[src/rtl/oam_dma_arbiter_mod_if.sv]
// CPU-side and external memory bus bundle for the OAM DMA arbiter.
// master = CPU/memory side driving requests, slave = the arbiter.
interface oam_dma_arbiter_mod_if;
   logic [15:0] cpu_addr;
   logic [7:0]  cpu_wdata;
   logic        cpu_rd;
   logic        cpu_wr;
   logic [7:0]  cpu_rdata;
   logic [15:0] mem_addr;
   logic [7:0]  mem_wdata;
   logic        mem_rd;
   logic        mem_wr;
   logic [7:0]  mem_rdata;
   logic        dma_active;

   modport master (
      output cpu_addr, cpu_wdata, cpu_rd, cpu_wr, mem_rdata,
      input  cpu_rdata, mem_addr, mem_wdata, mem_rd, mem_wr, dma_active
   );

   modport slave (
      input  cpu_addr, cpu_wdata, cpu_rd, cpu_wr, mem_rdata,
      output cpu_rdata, mem_addr, mem_wdata, mem_rd, mem_wr, dma_active
   );
endinterface

[src/rtl/oam_dma_arbiter_mod.sv]
// CPU/OAM-DMA bus arbiter with FF46 DMA register and HRAM; CPU path is combinational,
// DMA copies one byte per 2 clocks and locks the CPU out of everything except FF46/HRAM.
module oam_dma_arbiter_mod #(
   parameter int unsigned DMA_LEN     = 160,
   parameter int unsigned START_DELAY = 4,
   parameter logic [15:0] OAM_BASE    = 16'hFE00
) (
   input logic            clock,
   input logic            reset,
   oam_dma_arbiter_mod_if.slave bus
);
   localparam int unsigned    DW         = (START_DELAY > 1) ? $clog2(START_DELAY) : 1;
   localparam logic [7:0]     LAST_IDX   = 8'(DMA_LEN - 1);
   localparam logic [DW-1:0]  DELAY_INIT = DW'(START_DELAY - 1);

   typedef enum logic [1:0] {IDLE, START, READ, WRITE} state_t;

   state_t        state;
   logic [7:0]    src_hi;
   logic [7:0]    idx;
   logic [7:0]    dma_buf;
   logic [DW-1:0] delay;
   logic          dma_active_q;
   logic [7:0]    hram [0:126];

   logic       is_dma_reg;
   logic       is_hram;
   logic       dma_bus;
   logic       restart;
   logic [7:0] src_fold;

   assign is_dma_reg = (bus.cpu_addr == 16'hFF46);
   assign is_hram    = (bus.cpu_addr[15:7] == 9'h1FF) && (bus.cpu_addr[6:0] != 7'h7F);
   assign dma_bus    = (state == READ) || (state == WRITE);
   assign restart    = bus.cpu_wr && is_dma_reg;
   // Sources in the E0-FF range alias onto C0-DF (echo RAM fold).
   assign src_fold   = (bus.cpu_wdata >= 8'hE0) ? (bus.cpu_wdata & 8'hDF) : bus.cpu_wdata;

   assign bus.dma_active = dma_active_q;

   always_ff @(posedge clock or negedge reset) begin
      if (!reset) begin
         state        <= IDLE;
         src_hi       <= 8'h00;
         idx          <= 8'h00;
         dma_buf      <= 8'h00;
         delay        <= '0;
         dma_active_q <= 1'b0;
      end else if (restart) begin
         state        <= START;
         src_hi       <= src_fold;
         idx          <= 8'h00;
         delay        <= DELAY_INIT;
         dma_active_q <= 1'b0;
      end else begin
         case (state)
            IDLE: ;
            START: begin
               if (delay == '0) begin
                  state        <= READ;
                  dma_active_q <= 1'b1;
               end else begin
                  delay <= delay - 1'b1;
               end
            end
            READ: begin
               dma_buf <= bus.mem_rdata;
               state   <= WRITE;
            end
            WRITE: begin
               if (idx == LAST_IDX) begin
                  idx          <= 8'h00;
                  state        <= IDLE;
                  dma_active_q <= 1'b0;
               end else begin
                  idx   <= idx + 8'h01;
                  state <= READ;
               end
            end
            default: begin
               state        <= IDLE;
               dma_active_q <= 1'b0;
            end
         endcase
      end
   end

   // HRAM has no reset; it is reachable from the CPU in every state.
   always_ff @(posedge clock) begin
      if (bus.cpu_wr && is_hram) begin
         hram[bus.cpu_addr[6:0]] <= bus.cpu_wdata;
      end
   end

   always_comb begin
      bus.mem_addr  = bus.cpu_addr;
      bus.mem_wdata = bus.cpu_wdata;
      bus.mem_rd    = 1'b0;
      bus.mem_wr    = 1'b0;
      case (state)
         READ: begin
            bus.mem_addr = {src_hi, idx};
            bus.mem_rd   = 1'b1;
         end
         WRITE: begin
            bus.mem_addr  = OAM_BASE + {8'h00, idx};
            bus.mem_wdata = dma_buf;
            bus.mem_wr    = 1'b1;
         end
         default: begin
            if (!is_dma_reg && !is_hram) begin
               bus.mem_rd = bus.cpu_rd && !bus.cpu_wr;
               bus.mem_wr = bus.cpu_wr;
            end
         end
      endcase
   end

   always_comb begin
      if (is_dma_reg) begin
         bus.cpu_rdata = src_hi;
      end else if (is_hram) begin
         bus.cpu_rdata = hram[bus.cpu_addr[6:0]];
      end else if (dma_bus) begin
         bus.cpu_rdata = 8'hFF;
      end else begin
         bus.cpu_rdata = bus.mem_rdata;
      end
   end
endmodule

[src/flat_wrapper.sv]
// flat-port wrapper written by rule: the top's interface ports become plain ports
module oam_dma_arbiter_mod_flat 
#(
   parameter int unsigned DMA_LEN     = 160,
   parameter int unsigned START_DELAY = 4,
   parameter logic [15:0] OAM_BASE    = 16'hFE00
)
  (clock, reset, bus_cpu_addr, bus_cpu_wdata, bus_cpu_rd, bus_cpu_wr, bus_mem_rdata, bus_cpu_rdata, bus_mem_addr, bus_mem_wdata, bus_mem_rd, bus_mem_wr, bus_dma_active);
  oam_dma_arbiter_mod_if bus_i ();
  input logic clock;
  input logic reset;
  input wire logic [$bits(bus_i.cpu_addr)-1:0] bus_cpu_addr;
  input wire logic [$bits(bus_i.cpu_wdata)-1:0] bus_cpu_wdata;
  input wire logic [$bits(bus_i.cpu_rd)-1:0] bus_cpu_rd;
  input wire logic [$bits(bus_i.cpu_wr)-1:0] bus_cpu_wr;
  input wire logic [$bits(bus_i.mem_rdata)-1:0] bus_mem_rdata;
  output wire logic [$bits(bus_i.cpu_rdata)-1:0] bus_cpu_rdata;
  output wire logic [$bits(bus_i.mem_addr)-1:0] bus_mem_addr;
  output wire logic [$bits(bus_i.mem_wdata)-1:0] bus_mem_wdata;
  output wire logic [$bits(bus_i.mem_rd)-1:0] bus_mem_rd;
  output wire logic [$bits(bus_i.mem_wr)-1:0] bus_mem_wr;
  output wire logic [$bits(bus_i.dma_active)-1:0] bus_dma_active;
  assign bus_i.cpu_addr = bus_cpu_addr;
  assign bus_i.cpu_wdata = bus_cpu_wdata;
  assign bus_i.cpu_rd = bus_cpu_rd;
  assign bus_i.cpu_wr = bus_cpu_wr;
  assign bus_i.mem_rdata = bus_mem_rdata;
  assign bus_cpu_rdata = bus_i.cpu_rdata;
  assign bus_mem_addr = bus_i.mem_addr;
  assign bus_mem_wdata = bus_i.mem_wdata;
  assign bus_mem_rd = bus_i.mem_rd;
  assign bus_mem_wr = bus_i.mem_wr;
  assign bus_dma_active = bus_i.dma_active;
  oam_dma_arbiter_mod #(.DMA_LEN(DMA_LEN), .START_DELAY(START_DELAY), .OAM_BASE(OAM_BASE)) u_core (.clock(clock), .reset(reset), .bus(bus_i));
endmodule
[config.mk]
export PLATFORM = asap7
export DESIGN_NAME = oam_dma_arbiter_mod_flat
export DESIGN_NICKNAME = d
export VERILOG_FILES = /design/src/rtl/oam_dma_arbiter_mod_if.sv /design/src/rtl/oam_dma_arbiter_mod.sv /design/src/flat_wrapper.sv
export SDC_FILE = /design/constraint.sdc
export NUM_CORES = 1
export LEC_CHECK = 0
export BUFFER_PORTS_ARGS = -buffer_cell BUFx2_ASAP7_75t_R
export CORE_UTILIZATION = 63
export CORNER = BC
export DETAILED_ROUTE_END_ITERATION = 10
export MAX_ROUTING_LAYER = M5
export PLACE_DENSITY_LB_ADDON = 0.08
export SLEW_MARGIN = 20
export SYNTH_ARGS = -nofsm -noshare
export SYNTH_HDL_FRONTEND = slang
export SYNTH_SLANG_ARGS = --single-unit
export TNS_END_PERCENT = 30
[constraint.sdc]
# times in ps, capacitances in fF
create_clock -name clock -period 280 [get_ports clock]
set_clock_uncertainty 5 [all_clocks]
set_input_delay 14 -clock clock [delete_from_list [all_inputs] [get_ports clock]]
set_output_delay 14 -clock clock [all_outputs]
set_load 2 [all_outputs]
==> Word-level counts from Yosys, hierarchy flattened <==
Memory sizes are Yosys's and may differ from the RTL's.
Index checks and enable logic that the tools add are counted.
{ "totals": {"reg_bits": 29, "latch_bits": 0, "mem_bits_rw": 1016, "rom_bits": 0, "output_inout_bits": 35, "n_memories": 1} }
{ "mem_list": {"columns": ["name", "words", "width", "rd", "rd_ports_with_merged_regs", "write_ports", "line", "text"], "rows": [
  ["u_core.hram", 127, 8, 1, 0, 1, "oam_dma_arbiter_mod.sv:24", "logic [7:0] hram [0:126];"]
]} }
{ "classes": {"n_addsub": 3, "n_mul": 0, "n_div": 0, "n_lt_le_gt_ge": 1, "n_eq_ne": 10, "shift": 0, "mux": 26, "n_bitwise": 1, "reduce_logical": 18} }
{ "ops": {"columns": ["operator", "count"], "rows": [
  ["$mux 8", 7],
  ["$pmux 16 s2", 1],
  ["$eq 16x16->1 const B", 1],
  ["$mux 2", 6],
  ["$add 10x9->11 const A", 1],
  ["$eq 9x9->1 const B", 1],
  ["$add 8x1->8 const B", 1],
  ["$eq 8x8->1 const B", 1],
  ["$ge 8x8->1 const B", 1],
  ["$mux 1", 7],
  ["$ne 7x7->1 const B", 1],
  ["$mux 6", 1],
  ["$pmux 1 s2", 3],
  ["$pmux 2 s3", 1],
  ["$reduce_and 2->1", 3],
  ["$logic_and 1x1->1", 5],
  ["$eq 2x2->1 const B", 2],
  ["$reduce_bool 2->1", 2],
  ["$reduce_bool 4->1", 1],
  ["$logic_not 1->1", 3],
  ["$ne 3x1->1 const B", 1],
  ["$ne 3x2->1 const B", 1],
  ["$reduce_and 3->1", 1],
  ["$reduce_bool 3->1", 1],
  ["other kinds (6)", 6]
]} }

==> Longest topological paths before layout <==
Gate-level depths: netlist of run 1.
{ "depth": {"word_depth": 6, "depth_mapped": 12} }

==> Worst setup path before layout of run 1 <==
No wires, ideal clock.
{ "synth_path": {"path_type": "input-to-reg", "startpoint": "input bus_cpu_addr[6]", "endpoint": "memory u_core.hram[93][5]", "arrival_time_ps": 210.5, "required_time_ps": 259.9, "slack_ps": 49.5, "path_stages": 10, "path_buffers": 3, "cell_sequence": "BUFx2 > AND2x2 > NAND2x2 > AND5x1 > NAND2x1 > OR2x2 > BUFx3 > BUFx3 > NAND2x1 > OA21x2"} }
{ "synth_between": {"elab_chain_len": 5} }
{ "synth_rtl": {"columns": ["element", "line", "text"], "rows": [
  ["start, declared", "flat_wrapper.sv:12", "input wire logic [$bits(bus_i.cpu_addr)-1:0] bus_cpu_addr;"],
  ["$ne 7x7->1", "oam_dma_arbiter_mod.sv:33", "assign is_hram = (bus.cpu_addr[15:7] == 9'h1FF) && (bus.cpu_addr[6:0] != 7'h7F);"],
  ["$logic_and 1x1->1", "oam_dma_arbiter_mod.sv:33", null],
  ["$logic_and 1x1->1", "oam_dma_arbiter_mod.sv:90", "if (bus.cpu_wr && is_hram) begin"],
  ["$mux 1", "oam_dma_arbiter_mod.sv:90", null],
  ["$mux 1 (implied by the code)", "oam_dma_arbiter_mod.sv:91", "hram[bus.cpu_addr[6:0]] <= bus.cpu_wdata;"],
  ["end, declared", "oam_dma_arbiter_mod.sv:24", null]
]} }
Several ways; a longest one is shown, not always the timed one.

==> Worst setup path after layout of run 1 <==
{ "layout_path": {"startpoint": "memory u_core.hram[61][4]", "endpoint": "output bus_cpu_rdata[4]"} }
{ "layout_between": {"elab_chain_len": 3} }
{ "layout_rtl": {"columns": ["element", "line", "text"], "rows": [
  ["$mem_v2 127x8", null, null],
  ["$mux 8", "oam_dma_arbiter_mod.sv:122", "end else if (is_hram) begin"],
  ["$mux 8", "oam_dma_arbiter_mod.sv:120", "if (is_dma_reg) begin"],
  ["end, declared", "flat_wrapper.sv:17", "output wire logic [$bits(bus_i.cpu_rdata)-1:0] bus_cpu_rdata;"]
]} }
Every way passes these cells.

==> results.txt, run 1 <==
----------------------------------------------------
[Floorplanning]
  Die W ... 35.6 µm
  Core region area ... 0.00112 mm²
  I/O pin total ... 71
  Row count ... 124
  Starting utilization of the core area ... 63.4%
  Chip Height ... 35.6 µm
  Die area ... 0.00127 mm²

[Cells and area]
  Post-Layout Cell Count ... 5806
  Post-Layout Inst Area ... 759 µm²
  Core occupancy in the finished layout ... 67.6%
  Number of antenna repair diodes ... 0
  Layout Nets ... 5486
  Fill cell instance count of the final layout ... 5764
  Share of post-route cells with drive strength above 1 ... 40.5%
  Area overhead of the layout relative to synthesis ... 6.75%

[Detailed routing]
  DR vias ... 49652
  Antenna Violating Nets Remaining ... 0
  Detail-routed via count per cell ... 8.55
  Routed wire length ... 17.5 mm
  WL per Instance ... 3.02 µm
  DRC violation count after routing ... 0
  Iter 0 DRT Violations ... 1256
  First drt pass iteration count ... 4

[Critical path]
  Crit-path max FO ... 2
  Arrival time at the worst endpoint ... 306 ps
  Classification of the worst setup path ... flop to output pin
  Required time of the critical path ... 261 ps
  Number of buffers and inverters on the critical path ... 1
  Stages on the worst setup path ... 8
  Capturing element type of the critical path ... output pin
  Worst path cell trace ... NAND2x1 > OA211x2 > OR4x1 > AO22x2 > OA21x2 > OR5x1 > OA21x2 > BUFx2
  Delay contributed by the slowest stage of the critical path ... 42 ps
  Worst path top cell family by delay ... compound AO/OA/AOI/OAI gates
  Path depth of the worst reg2reg path ... 6
  Cell repeated most along the worst path ... OA21x2_ASAP7_75t_R
  Critical path startpoint category ... flop
  Worst path slowest cell ... DFFHQNx1_ASAP7_75t_R

[Run status]
  Status ... complete, but fails checks
  Violations in the final reports ... setup timing

[Hold path]
  Path category of the worst min-delay check ... input port to async pin

[Global routing]
  GRT Resource Usage Total ... 21.1%
  Largest net degree at the start of global routing ... 56
  Number of global-route vias before repair ... 42445
  GRT Residual Overflow ... 0
  Wire length of the first global-routing pass ... 25.6 mm

[Pwr]
  Clk pwr share ... 37.8%
  Pint ... 0.00873 W
  Cell leakage power ... 553 nW
  Net switching fraction of the power ... 25.3%
  Worst voltage drop across the vdd grid ... 8.78 mV
  Power Density ... 15400 mW/mm²
  Sequential cell fraction of total power ... 49.1%
  NetSw ... 0.00295 W
  Part of the total power dissipated in combinational logic ... 13.1%

[Synth]
  Register bit count reported by yosys ... 1045
  Combined area of all synthesized cells ... 711 µm²
  Library cells used by synthesis ... 42
  Area contributors post-synth ... DFFHQNx1_ASAP7_75t_R (42%), OA21x2_ASAP7_75t_R (15%), NAND2x1_ASAP7_75t_R (14%), OA211x2_ASAP7_75t_R (3.8%), BUFx2_ASAP7_75t_R (3.2%)
  Yosys warns ... 1
  Count leader, synth ... NAND2x1_ASAP7_75t_R
  Most used DFF post-synth ... DFFHQNx1_ASAP7_75t_R
  Post-synth top area share ... 41.6%
  Share of synthesized area occupied by flip-flops and latches ... 43.2%
  Async set-or-reset flop fraction in the synthesized netlist ... 2.78%
  Post-Syn Area per Cell ... 0.134 µm²
  Cell taking the most area after synthesis ... DFFHQNx1_ASAP7_75t_R
  Commonest cells in the netlist ... NAND2x1_ASAP7_75t_R (1173), OA21x2_ASAP7_75t_R (1061), DFFHQNx1_ASAP7_75t_R (1016), BUFx2_ASAP7_75t_R (308), INVx1_ASAP7_75t_R (275)
  Number of standard cells after synthesis ... 5316

[Clock tree]
  H-tree lvl count ... 2
  Clock sink total ... 1045
  Number of buffers created by CTS ... 53
  Master cell of the clock root buffer ... BUFx8_ASAP7_75t_R
  Clock-pin slew on the worst setup and hold paths ... 16 ps
  Deepest clock path buffer count ... 3
  Clock network latency to the later pin of the worst-skew pair ... 85 ps
  Clock tree from TritonCTS ... done

[STA]
  Rel. slew slack ... 60.7%
  Max frequency ... 3080 MHz
  Final-report hold violation count ... 0
  Minimum clock period ... 325 ps
  Setup violations, final ... 8
  Unrepaired setup endpoints after global routing ... true
  Part of the cycle the worst path needs ... 116%
  Minimum hold slack ... 2.57 ps
  Number of pins exceeding their max-slew limit in the final report ... 0
  Slew at the pin closest to its max-slew limit ... 126 ps
  Setup slack after layout ... -44.8 ps

[Job]
  Max-cap viol count ... 0

[Place]
  Setup Slack @ Placement ... -22.7 ps
  Port Buffer Count ... 70
  Post-Place Cells ... 5599
  Gpl congestion ... 0.675
  Instance area after placement ... 727 µm²
  Total half-perimeter wirelength after legalization and detailed placement ... 11.9 mm

----------------------------------------------------
-- per-stage QoR --
stage               total power (W)  setup TNS [ps]
global route                 0.0119            -398
finish                       0.0117            -319
CTS                          0.0117            -367
detailed placement          0.00737            -349
floorplan                   0.00698               0
global placement            0.00737            -258
-- layout make-up --
type / instances / area, µm² / area share [%]
Tap cell: 311 / 9.07 / 1.19
Inverter: 276 / 12.1 / 1.60
Clock inverter: 16 / 1.68 / 0.221
Sequential cell: 1045 / 307 / 40.5
Multi-Input combinational cell: 3442 / 347 / 45.7
Tie cell: 29 / 1.27 / 0.167
Clock buffer: 84 / 22.9 / 3.02
Timing Repair Buffer: 603 / 58.1 / 7.65
-- cell families after synthesis --
group	share of synthesized area, %
compound gates	29.2
buf+inv	8.04
simple gates	19.5
other cells	0.00615
xor+xnor	0.0902
flops	43.2
-- final timing paths --
path / end / startpoint / slack [ps]
max reg2reg: u_core.idx[6] / u_core.state[0] / 54
max in group asynchronous: u_core.src_hi[5] / reset / 230
min in group clock: u_core.hram[6][3] / bus_cpu_wdata[3] / 10
max: bus_cpu_rdata[4] / u_core.hram[61][4] / -45
min: u_core.dma_buf[2] / reset / 3
min reg2reg: u_core.hram[101][2] / u_core.hram[101][2] / 40
-- state kept, by name, summed over array words and instances (netlist names) --
name                   cells
u_core.idx                 8
u_core.state               2
u_core.hram             1016
u_core.bus.dma_active      1
u_core.delay               2
u_core.src_hi              8
u_core.dma_buf             8
-- routing by layer --
metal / vias up / global-route usage (%) / routed length [µm]
M7: - / - / 0
M6: 0 / - / 0
M5: 0 / 2.47 / 378
M4: 274 / 3.93 / 2180
M3: 3247 / 32.4 / 8390
M2: 27849 / 40.2 / 6580
M1: 18282 / - / -
-- power by group through the flow --
stage | Clock [W] | Combinational [W] | Sequential, W
4_1_cts | 0.00442 | 0.00150 | 0.00574
5_1_grt | 0.00456 | 0.00157 | 0.00573
3_5_place_dp | 0 | 0.00143 | 0.00594
2_1_floorplan | 0 | 0.00105 | 0.00593
3_3_place_gp | 0 | 0.00143 | 0.00594
6_report | 0.00442 | 0.00153 | 0.00574
-- cell usage in the layout (no fill, tap or decap), drive strengths merged, types with 30 or more instances in the layout --
cell type  synthesis  layout
INV              276     291
NAND2           1181    1181
BUF              552     687
OAI22            149     149
AND2              80      80
NOR2              39      39
OA21            1061    1061
OA211            233     233
AO21             225     225
DFFHQN          1016    1016
OA22              74      74
AO221             57      57
OR3              125     125
OR2               30      30
OR4               57      57
-- worst min-delay path: stages --
cell and delay [ps]:
BUFx2_ASAP7_75t_R 10, BUFx2_ASAP7_75t_R 12, BUFx2_ASAP7_75t_R 11, BUFx2_ASAP7_75t_R 11
BUFx2_ASAP7_75t_R 11, BUFx2_ASAP7_75t_R 11, BUFx2_ASAP7_75t_R 39
-- what timing repair did --
item | in CTS | in global routing
hold buffers | 102 | 0
cloned | 0 | 0
resized for setup | 6 | 2
setup buffers | 5 | 0
endpoints found under the setup margin | 15 | 9
pin swaps | 11 | 2
endpoints found under the hold margin | 559 | 0
Power figures use the tool's default switching activity.
==> run 2, diff against run 1 <==
--- a/config.mk
+++ b/config.mk
@@ -6,11 +6,11 @@
 export NUM_CORES = 1
 export LEC_CHECK = 0
 export BUFFER_PORTS_ARGS = -buffer_cell BUFx2_ASAP7_75t_R
-export CORE_UTILIZATION = 63
+export CORE_UTILIZATION = 40
 export CORNER = BC
 export DETAILED_ROUTE_END_ITERATION = 10
-export MAX_ROUTING_LAYER = M5
 export PLACE_DENSITY_LB_ADDON = 0.08
+export SKIP_LAST_GASP = 1
 export SLEW_MARGIN = 20
 export SYNTH_ARGS = -nofsm -noshare
 export SYNTH_HDL_FRONTEND = slang
==> run 2 against run 1 <==
The flow still finishes with violations (setup timing). Critical path depth is the same. Hold slack gained 6.0 ps. Largest power group unchanged. Worst setup slack lost 2.2 ps. Register-to-register slack lost 9.8 ps. Design area grew 1.3%.
==> results.txt, run 2 (synthesis gave the netlist of run 1 again) <==
----------------------------------------------------
[Detailed routing]
  WL per Instance ... 3.36 µm (+11%)
  Iter 0 DRT Violations ... 1090 (-13%)
  First drt pass iteration count ... 4 (unchanged)
  Detail-routed via count per cell ... 8.42 (-1.5%)
  DR vias ... 50091 (+0.88%)
  Antenna Violating Nets Remaining ... 0 (unchanged)
  Routed wire length ... 20.0 mm (+14%)
  DRC violation count after routing ... 0 (unchanged)

[Place]
  Port Buffer Count ... 70 (unchanged)
  Post-Place Cells ... 5705 (+1.9%)
  Gpl congestion ... 0.598 (-11%)
  Total half-perimeter wirelength after legalization and detailed placement ... 13.4 mm (+13%)

[Job]
  Max-cap viol count ... 0 (unchanged)

[Global routing]
  Number of global-route vias before repair ... 41593 (-2.0%)
  GRT Resource Usage Total ... 11.9% (-9.2 points)
  Largest net degree at the start of global routing ... 55 (-1.8%)
  GRT Residual Overflow ... 0 (unchanged)
  Wire length of the first global-routing pass ... 28.0 mm (+9.3%)

[STA]
  Number of pins exceeding their max-slew limit in the final report ... 0 (unchanged)
  Minimum clock period ... 327 ps (+2.18 ps)
  Unrepaired setup endpoints after global routing ... true
  Setup violations, final ... 8 (unchanged)
  Slew at the pin closest to its max-slew limit ... 141 ps (+14.7 ps)
  Rel. slew slack ... 56.1% (-4.6 points)
  Final-report hold violation count ... 0 (unchanged)
  Setup slack after layout ... -47.0 ps (-2.18 ps)
  Max frequency ... 3060 MHz (-0.67%)
  Part of the cycle the worst path needs ... 117% (+0.78 points)

[Critical path]
  Classification of the worst setup path ... flop to output pin
  Setup slack on the worst flop-to-flop path ... 44 ps (-10 ps)
  Reg2reg start ... u_core.state[1]
  Critical path startpoint category ... flop
  Arrival time at the worst endpoint ... 308 ps (+2 ps)
  Crit-path max FO ... 2 (unchanged)
  Path depth of the worst reg2reg path ... 7 (+1)
  Capturing element type of the critical path ... output pin
  Critical R2R Capture ... u_core.dma_buf[4]
  Required time of the critical path ... 261 ps (about the same)

[Cells and area]
  Post-Layout Cell Count ... 5946 (+2.4%)
  Most used cells in the layout excluding fill and tap cells ... NAND2x1_ASAP7_75t_R (1172), OA21x2_ASAP7_75t_R (1061), DFFHQNx1_ASAP7_75t_R (1016)
  Share of post-route cells with drive strength above 1 ... 41.2% (+0.73 points)
  Layout Nets ... 5551 (+1.2%)
  Multi-input gate area in the final layout ... 347 µm² (about the same)
  Seq. cell area ... 307 µm² (unchanged)
  Number of antenna repair diodes ... 0 (unchanged)
  Most common library cell in the layout ignoring fill and taps ... NAND2x1_ASAP7_75t_R
  Area overhead of the layout relative to synthesis ... 8.09%
  Fill cell instance count of the final layout ... 8668 (+50%)
  Number of flip-flops in the largest register ... 1016 (unchanged)

[Floorplanning]
  I/O pin total ... 71 (unchanged)
  Starting utilization of the core area ... 40.4% (-23 points)
  Core region area ... 0.00176 mm² (+57%)
  Chip Height ... 44.2 µm (+24%)
  Row count ... 155 (+25%)
  Die area ... 0.00195 mm² (+54%)
  Die W ... 44.2 µm (+24%)

[Clock tree]
  Clock network latency to the later pin of the worst-skew pair ... 86 ps (about the same)
  Deepest clock path buffer count ... 3 (unchanged)
  Master cell of the clock root buffer ... BUFx8_ASAP7_75t_R
  Number of buffers created by CTS ... 57 (+7.5%)
  H-tree lvl count ... 2 (unchanged)
  Clock tree from TritonCTS ... done
  Clock-pin slew on the worst setup and hold paths ... 15 ps (about the same)
  Clock sink total ... 1045 (unchanged)

[Run status]
  Violations in the final reports ... setup timing
  Status ... complete, but fails checks

[Pwr]
  Cell leakage power ... 562 nW (+1.7%)
  Worst voltage drop across the vdd grid ... 7.11 mV (-19%)
  Pwr Total ... 0.0117 W (about the same)
  Power Density ... 15200 mW/mm² (-1.2%)

[Hold path]
  Min-Delay Path Depth ... 6
  Path category of the worst min-delay check ... input port to flop
  Start point of the worst hold path ... bus_cpu_wdata[4]
  Worst hold path endpoint ... u_core.hram[17][4]

----------------------------------------------------
==> run 2: cell count changes in the layout (fill, tap and decap cells not counted), sizes merged <==
cell,delta
INV,-2
CKINVDC,+2
BUF,+63
==> run 2: area by class of cell <==
type | instances | share of cell area [%]
Clock buffer | 86 | 2.90
Clock inverter | 16 | 0.292
Inverter | 276 | 1.58
Multi-Input combinational cell | 3442 | 45.1
Sequential cell | 1045 | 40.0
Tap cell | 388 | 1.47
Tie cell | 29 | 0.165
Timing Repair Buffer | 664 | 8.50
==> run 2: repair_timing <==
action / 4_1_cts / 5_1_grt
endpoints found under the setup margin: 9 / 21
hold buffers: 113 / 0
resized for setup: 5 / 5
setup buffers: 14 / 12
endpoints found under the hold margin: 684 / 0
pin swaps: 10 / 18
==> run 2: worst max-delay path: stages (launching register included) <==
cell and delay, ps:
DFFHQNx1_ASAP7_75t_R 43, NAND2x1_ASAP7_75t_R 8, OA211x2_ASAP7_75t_R 27, OR4x1_ASAP7_75t_R 30
AO22x1_ASAP7_75t_R 21, AO221x1_ASAP7_75t_R 28, AO221x1_ASAP7_75t_R 24, OA21x2_ASAP7_75t_R 21
BUFx3_ASAP7_75t_R 16
==> run 2: power breakdown <==
part	total (W)	leakage, nW	internal, W	switching (W)
Clock	0.00439	23.2	0.00227	0.00212
Combinational	0.00156	406	0.000712	0.000845
Sequential	0.00574	133	0.00567	0.0000652
Total	0.0117	562	0.00865	0.00303
==> run 2: per-stage QoR <==
step,setup slack (ps),cell area [µm²],TNS (ps),hold WS [ps],util [%]
finish,-47.0,769,-349,8.55,43.6
global route,-62.2,769,-504,5.52,43.6
CTS,-58.4,768,-459,0.0298,43.6
detailed placement,-26.1,734,-309,26.1,41.6
global placement,-25.8,734,-294,25.9,41.6
floorplan,49.5,713,0,-7.90,-
==> run 2: how the worst max path moves through the flow <==
stage,start,end,slack (ps),cells past startpoint
5_1_grt,u_core.hram[85][6],bus_cpu_rdata[6],-62,9
6_report,u_core.hram[55][0],bus_cpu_rdata[0],-47,8
4_1_cts,u_core.hram[37][4],bus_cpu_rdata[4],-58,8
3_3_place_gp,bus_cpu_addr[1],bus_cpu_rdata[1],-26,13
2_1_floorplan,bus_cpu_addr[6],u_core.hram[93][5],49,10
3_5_place_dp,bus_cpu_addr[1],bus_cpu_rdata[1],-26,13
==> run 2: routing by layer <==
| layer | track usage [%] | vias to the layer above | routed length, µm |
|---|---|---|---|
| M7 | 0 | - | 0 |
| M6 | 0 | 0 | 0 |
| M5 | 1.66 | 0 | 378 |
| M4 | 2.29 | 221 | 1450 |
| M3 | 23.4 | 2334 | 9420 |
| M2 | 30.4 | 29126 | 8720 |
| M1 | - | 18410 | - |
==> run 3, diff against run 2 <==
--- a/config.mk
+++ b/config.mk
@@ -9,7 +9,7 @@
 export CORE_UTILIZATION = 40
 export CORNER = BC
 export DETAILED_ROUTE_END_ITERATION = 10
-export PLACE_DENSITY_LB_ADDON = 0.08
+export PLACE_DENSITY = 0.63
 export SKIP_LAST_GASP = 1
 export SLEW_MARGIN = 20
 export SYNTH_ARGS = -nofsm -noshare
==> run 3 against run 2 <==
The run still ends with setup timing unresolved. Largest cell class unchanged. Power decreased by 2.3%. Register-to-register slack got worse by 3 ps. Highest routed layer is now M6. Critical path depth unchanged.
==> results.txt, run 3 (synthesis gave the netlist of run 1 again) <==
----------------------------------------------------
[Floorplanning]
  I/O pin total ... 71 (unchanged)
  Row count ... 155 (unchanged)
  Starting utilization of the core area ... 40.4% (unchanged)
  Die area ... 0.00195 mm² (unchanged)
  Chip Height ... 44.2 µm (unchanged)
  Die W ... 44.2 µm (unchanged)
  Core region area ... 0.00176 mm² (unchanged)

[Place]
  Gpl congestion ... 0.601 (+0.50%)
  Total half-perimeter wirelength after legalization and detailed placement ... 12.0 mm (-11%)
  Setup Slack @ Placement ... -26.0 ps (+0.0697 ps)
  Port Buffer Count ... 70 (unchanged)

[Critical path]
  Termination of the worst setup path ... bus_cpu_rdata[4]
  Number of buffers and inverters on the critical path ... 1 (unchanged)
  Delay contributed by the slowest stage of the critical path ... 42 ps (about the same)
  Arrival time at the worst endpoint ... 301 ps (-7 ps)
  Critical R2R Capture ... u_core.dma_buf[7]
  Classification of the worst setup path ... flop to output pin
  Required time of the critical path ... 261 ps (about the same)
  Setup slack on the worst flop-to-flop path ... 41 ps (-3 ps)
  Path depth of the worst reg2reg path ... 7 (unchanged)
  Crit path launch ... u_core.hram[57][4]
  Reg2reg start ... u_core.state[1]
  Cell repeated most along the worst path ... OA21x2_ASAP7_75t_R
  Crit-path max FO ... 2 (unchanged)
  Stages on the worst setup path ... 8 (unchanged)
  Critical path startpoint category ... flop
  Worst path slowest cell ... DFFHQNx1_ASAP7_75t_R
  Worst path cell trace ... NAND2x1 > OA211x2 > OR4x1 > AO22x1 > OA21x2 > OR5x1 > OA21x2 > BUFx3
  Worst path top cell family by delay ... compound AO/OA/AOI/OAI gates
  Capturing element type of the critical path ... output pin

[Cells and area]
  Most common library cell in the layout ignoring fill and taps ... NAND2x1_ASAP7_75t_R
  Most used cells in the layout excluding fill and tap cells ... NAND2x1_ASAP7_75t_R (1172), OA21x2_ASAP7_75t_R (1061), DFFHQNx1_ASAP7_75t_R (1016)
  Fill cell instance count of the final layout ... 8177 (-5.7%)
  Area overhead of the layout relative to synthesis ... 7.05%
  Number of antenna repair diodes ... 0 (unchanged)
  Number of flip-flops in the largest register ... 1016 (unchanged)
  Share of post-route cells with drive strength above 1 ... 40.7% (-0.56 points)
  Layout Nets ... 5501 (-0.90%)

[Detailed routing]
  Routed wire length ... 17.9 mm (-10%)
  First drt pass iteration count ... 5 (+1)
  Detail-routed via count per cell ... 8.38 (-0.58%)
  WL per Instance ... 3.04 µm (-9.4%)
  Iter 0 DRT Violations ... 1124 (+3.1%)
  Antenna Violating Nets Remaining ... 0 (unchanged)
  DRC violation count after routing ... 0 (unchanged)
  DR vias ... 49373 (-1.4%)

[Clock tree]
  Master cell of the clock root buffer ... BUFx8_ASAP7_75t_R
  H-tree lvl count ... 2 (unchanged)
  Clock tree from TritonCTS ... done
  Deepest clock path buffer count ... 3 (unchanged)
  Number of buffers created by CTS ... 54 (-5.3%)
  Clock-pin slew on the worst setup and hold paths ... 15 ps (about the same)
  Clock network latency to the later pin of the worst-skew pair ... 83 ps (-3 ps)
  Clock sink total ... 1045 (unchanged)

[Pwr]
  Pint ... 0.00849 W (-1.8%)
  Part of the total power dissipated in combinational logic ... 13.3% (about the same)
  Net switching fraction of the power ... 25.6% (-0.38 points)
  Sequential cell fraction of total power ... 50.2% (+1.1 points)
  Cell leakage power ... 554 nW (-1.4%)
  Worst voltage drop across the vdd grid ... 8.24 mV (+16%)
  Clk pwr share ... 36.4% (-1.2 points)
  NetSw ... 0.00292 W (-3.8%)
  Power Density ... 15000 mW/mm² (-1.4%)

[Global routing]
  GRT Residual Overflow ... 0 (unchanged)
  GRT Resource Usage Total ... 10.6% (-1.2 points)
  Number of global-route vias before repair ... 42171 (+1.4%)
  Largest net degree at the start of global routing ... 58 (+5.5%)
  Wire length of the first global-routing pass ... 26.0 mm (-7.2%)

[Run status]
  Violations in the final reports ... setup timing
  Status ... complete, but fails checks

[STA]
  Setup violations, final ... 8 (unchanged)
  Number of pins exceeding their max-slew limit in the final report ... 0 (unchanged)
  Part of the cycle the worst path needs ... 114% (-2.3 points)
  Minimum clock period ... 320 ps (-6.54 ps)
  Aggregate negative setup slack ... -308 ps (+40.5 ps)
  Slew at the pin closest to its max-slew limit ... 129 ps (-11.7 ps)
  Setup slack after layout ... -40.4 ps (+6.54 ps)
  Max frequency ... 3120 MHz (+2.0%)
  Rel. slew slack ... 59.7% (+3.7 points)
  Unrepaired setup endpoints after global routing ... true
  Final-report hold violation count ... 0 (unchanged)

[Job]
  Max-cap viol count ... 0 (unchanged)

[Hold path]
  Path category of the worst min-delay check ... input port to flop

----------------------------------------------------
## run 3: cell count changes in the layout (fill, tap and decap cells not counted), sizes merged
cell | previous run | this run
BUF | 750 | 705
CKINVDC | 3 | 1
INV | 289 | 285
## run 3: stage by stage
stage | utilization, % | instances | total power [W] | cell area (µm²) | hold slack (ps)
after floorplan | - | 5344 | 0.00698 | 713 | -7.90
after global placement | 41.3 | 5663 | 0.00737 | 729 | 25.7
after detailed placement | 41.3 | 5663 | 0.00737 | 729 | 25.9
after CTS | 43.2 | 5888 | 0.0114 | 761 | 1.12
after global routing | 43.2 | 5895 | 0.0116 | 762 | 5.16
final | 43.2 | 5895 | 0.0114 | 762 | 9.80
## run 3: worst reg2reg max path, stage delays in order, from the launching register on
cell and delay (ps):
DFFASRHQNx1_ASAP7_75t_R 45, BUFx6f_ASAP7_75t_R 26, INVx1_ASAP7_75t_R 26, AND2x2_ASAP7_75t_R 34, AND2x2_ASAP7_75t_R 40, NOR2x1_ASAP7_75t_R 18
AO21x1_ASAP7_75t_R 14, BUFx2_ASAP7_75t_R 13
## run 3: final cells by class
cell class	instances	area, µm²	area share (%)
Multi-Input combinational cell	3442	347	45.6
Sequential cell	1045	307	40.3
Tie cell	29	1.27	0.167
Inverter	276	12.1	1.59
Clock inverter	10	1.12	0.147
Tap cell	388	11.3	1.49
Timing Repair Buffer	617	60.1	7.89
Clock buffer	88	21.3	2.80
## run 3: how the worst min path moves through the flow
stage / start / to / slack [ps] / depth (start not counted)
floorplan: reset / u_core.bus.dma_active / -8 / 0
detailed placement: bus_mem_rdata[0] / u_core.dma_buf[0] / 26 / 2
global route: bus_cpu_wdata[2] / u_core.hram[20][2] / 5 / 6
global placement: bus_mem_rdata[5] / u_core.dma_buf[5] / 26 / 2
CTS: bus_cpu_wdata[6] / u_core.src_hi[6] / 1 / 6
finish: bus_cpu_wdata[2] / u_core.hram[18][2] / 10 / 6
## run 3: power groups by stage
stage	logic (W)	clock network [W]	registers [W]
finish	0.00152	0.00416	0.00573
global route	0.00157	0.00433	0.00573
CTS	0.00151	0.00418	0.00574
detailed placement	0.00143	0	0.00594
global placement	0.00143	0	0.00594
floorplan	0.00105	0	0.00593
## run 3: what timing repair did
item	4_1_cts	5_1_grt
pin swaps	15	9
resized for setup	6	5
setup endpoints to repair	9	15
hold buffers	114	0
hold endpoints to repair	573	0
setup buffers	13	7
## run 3: layer usage
metal	global-route usage (%)	wire, µm
M7	0	0
M6	0	1
M5	1.49	358
M4	2.20	1690
M3	21.1	8450
M2	27.0	7440
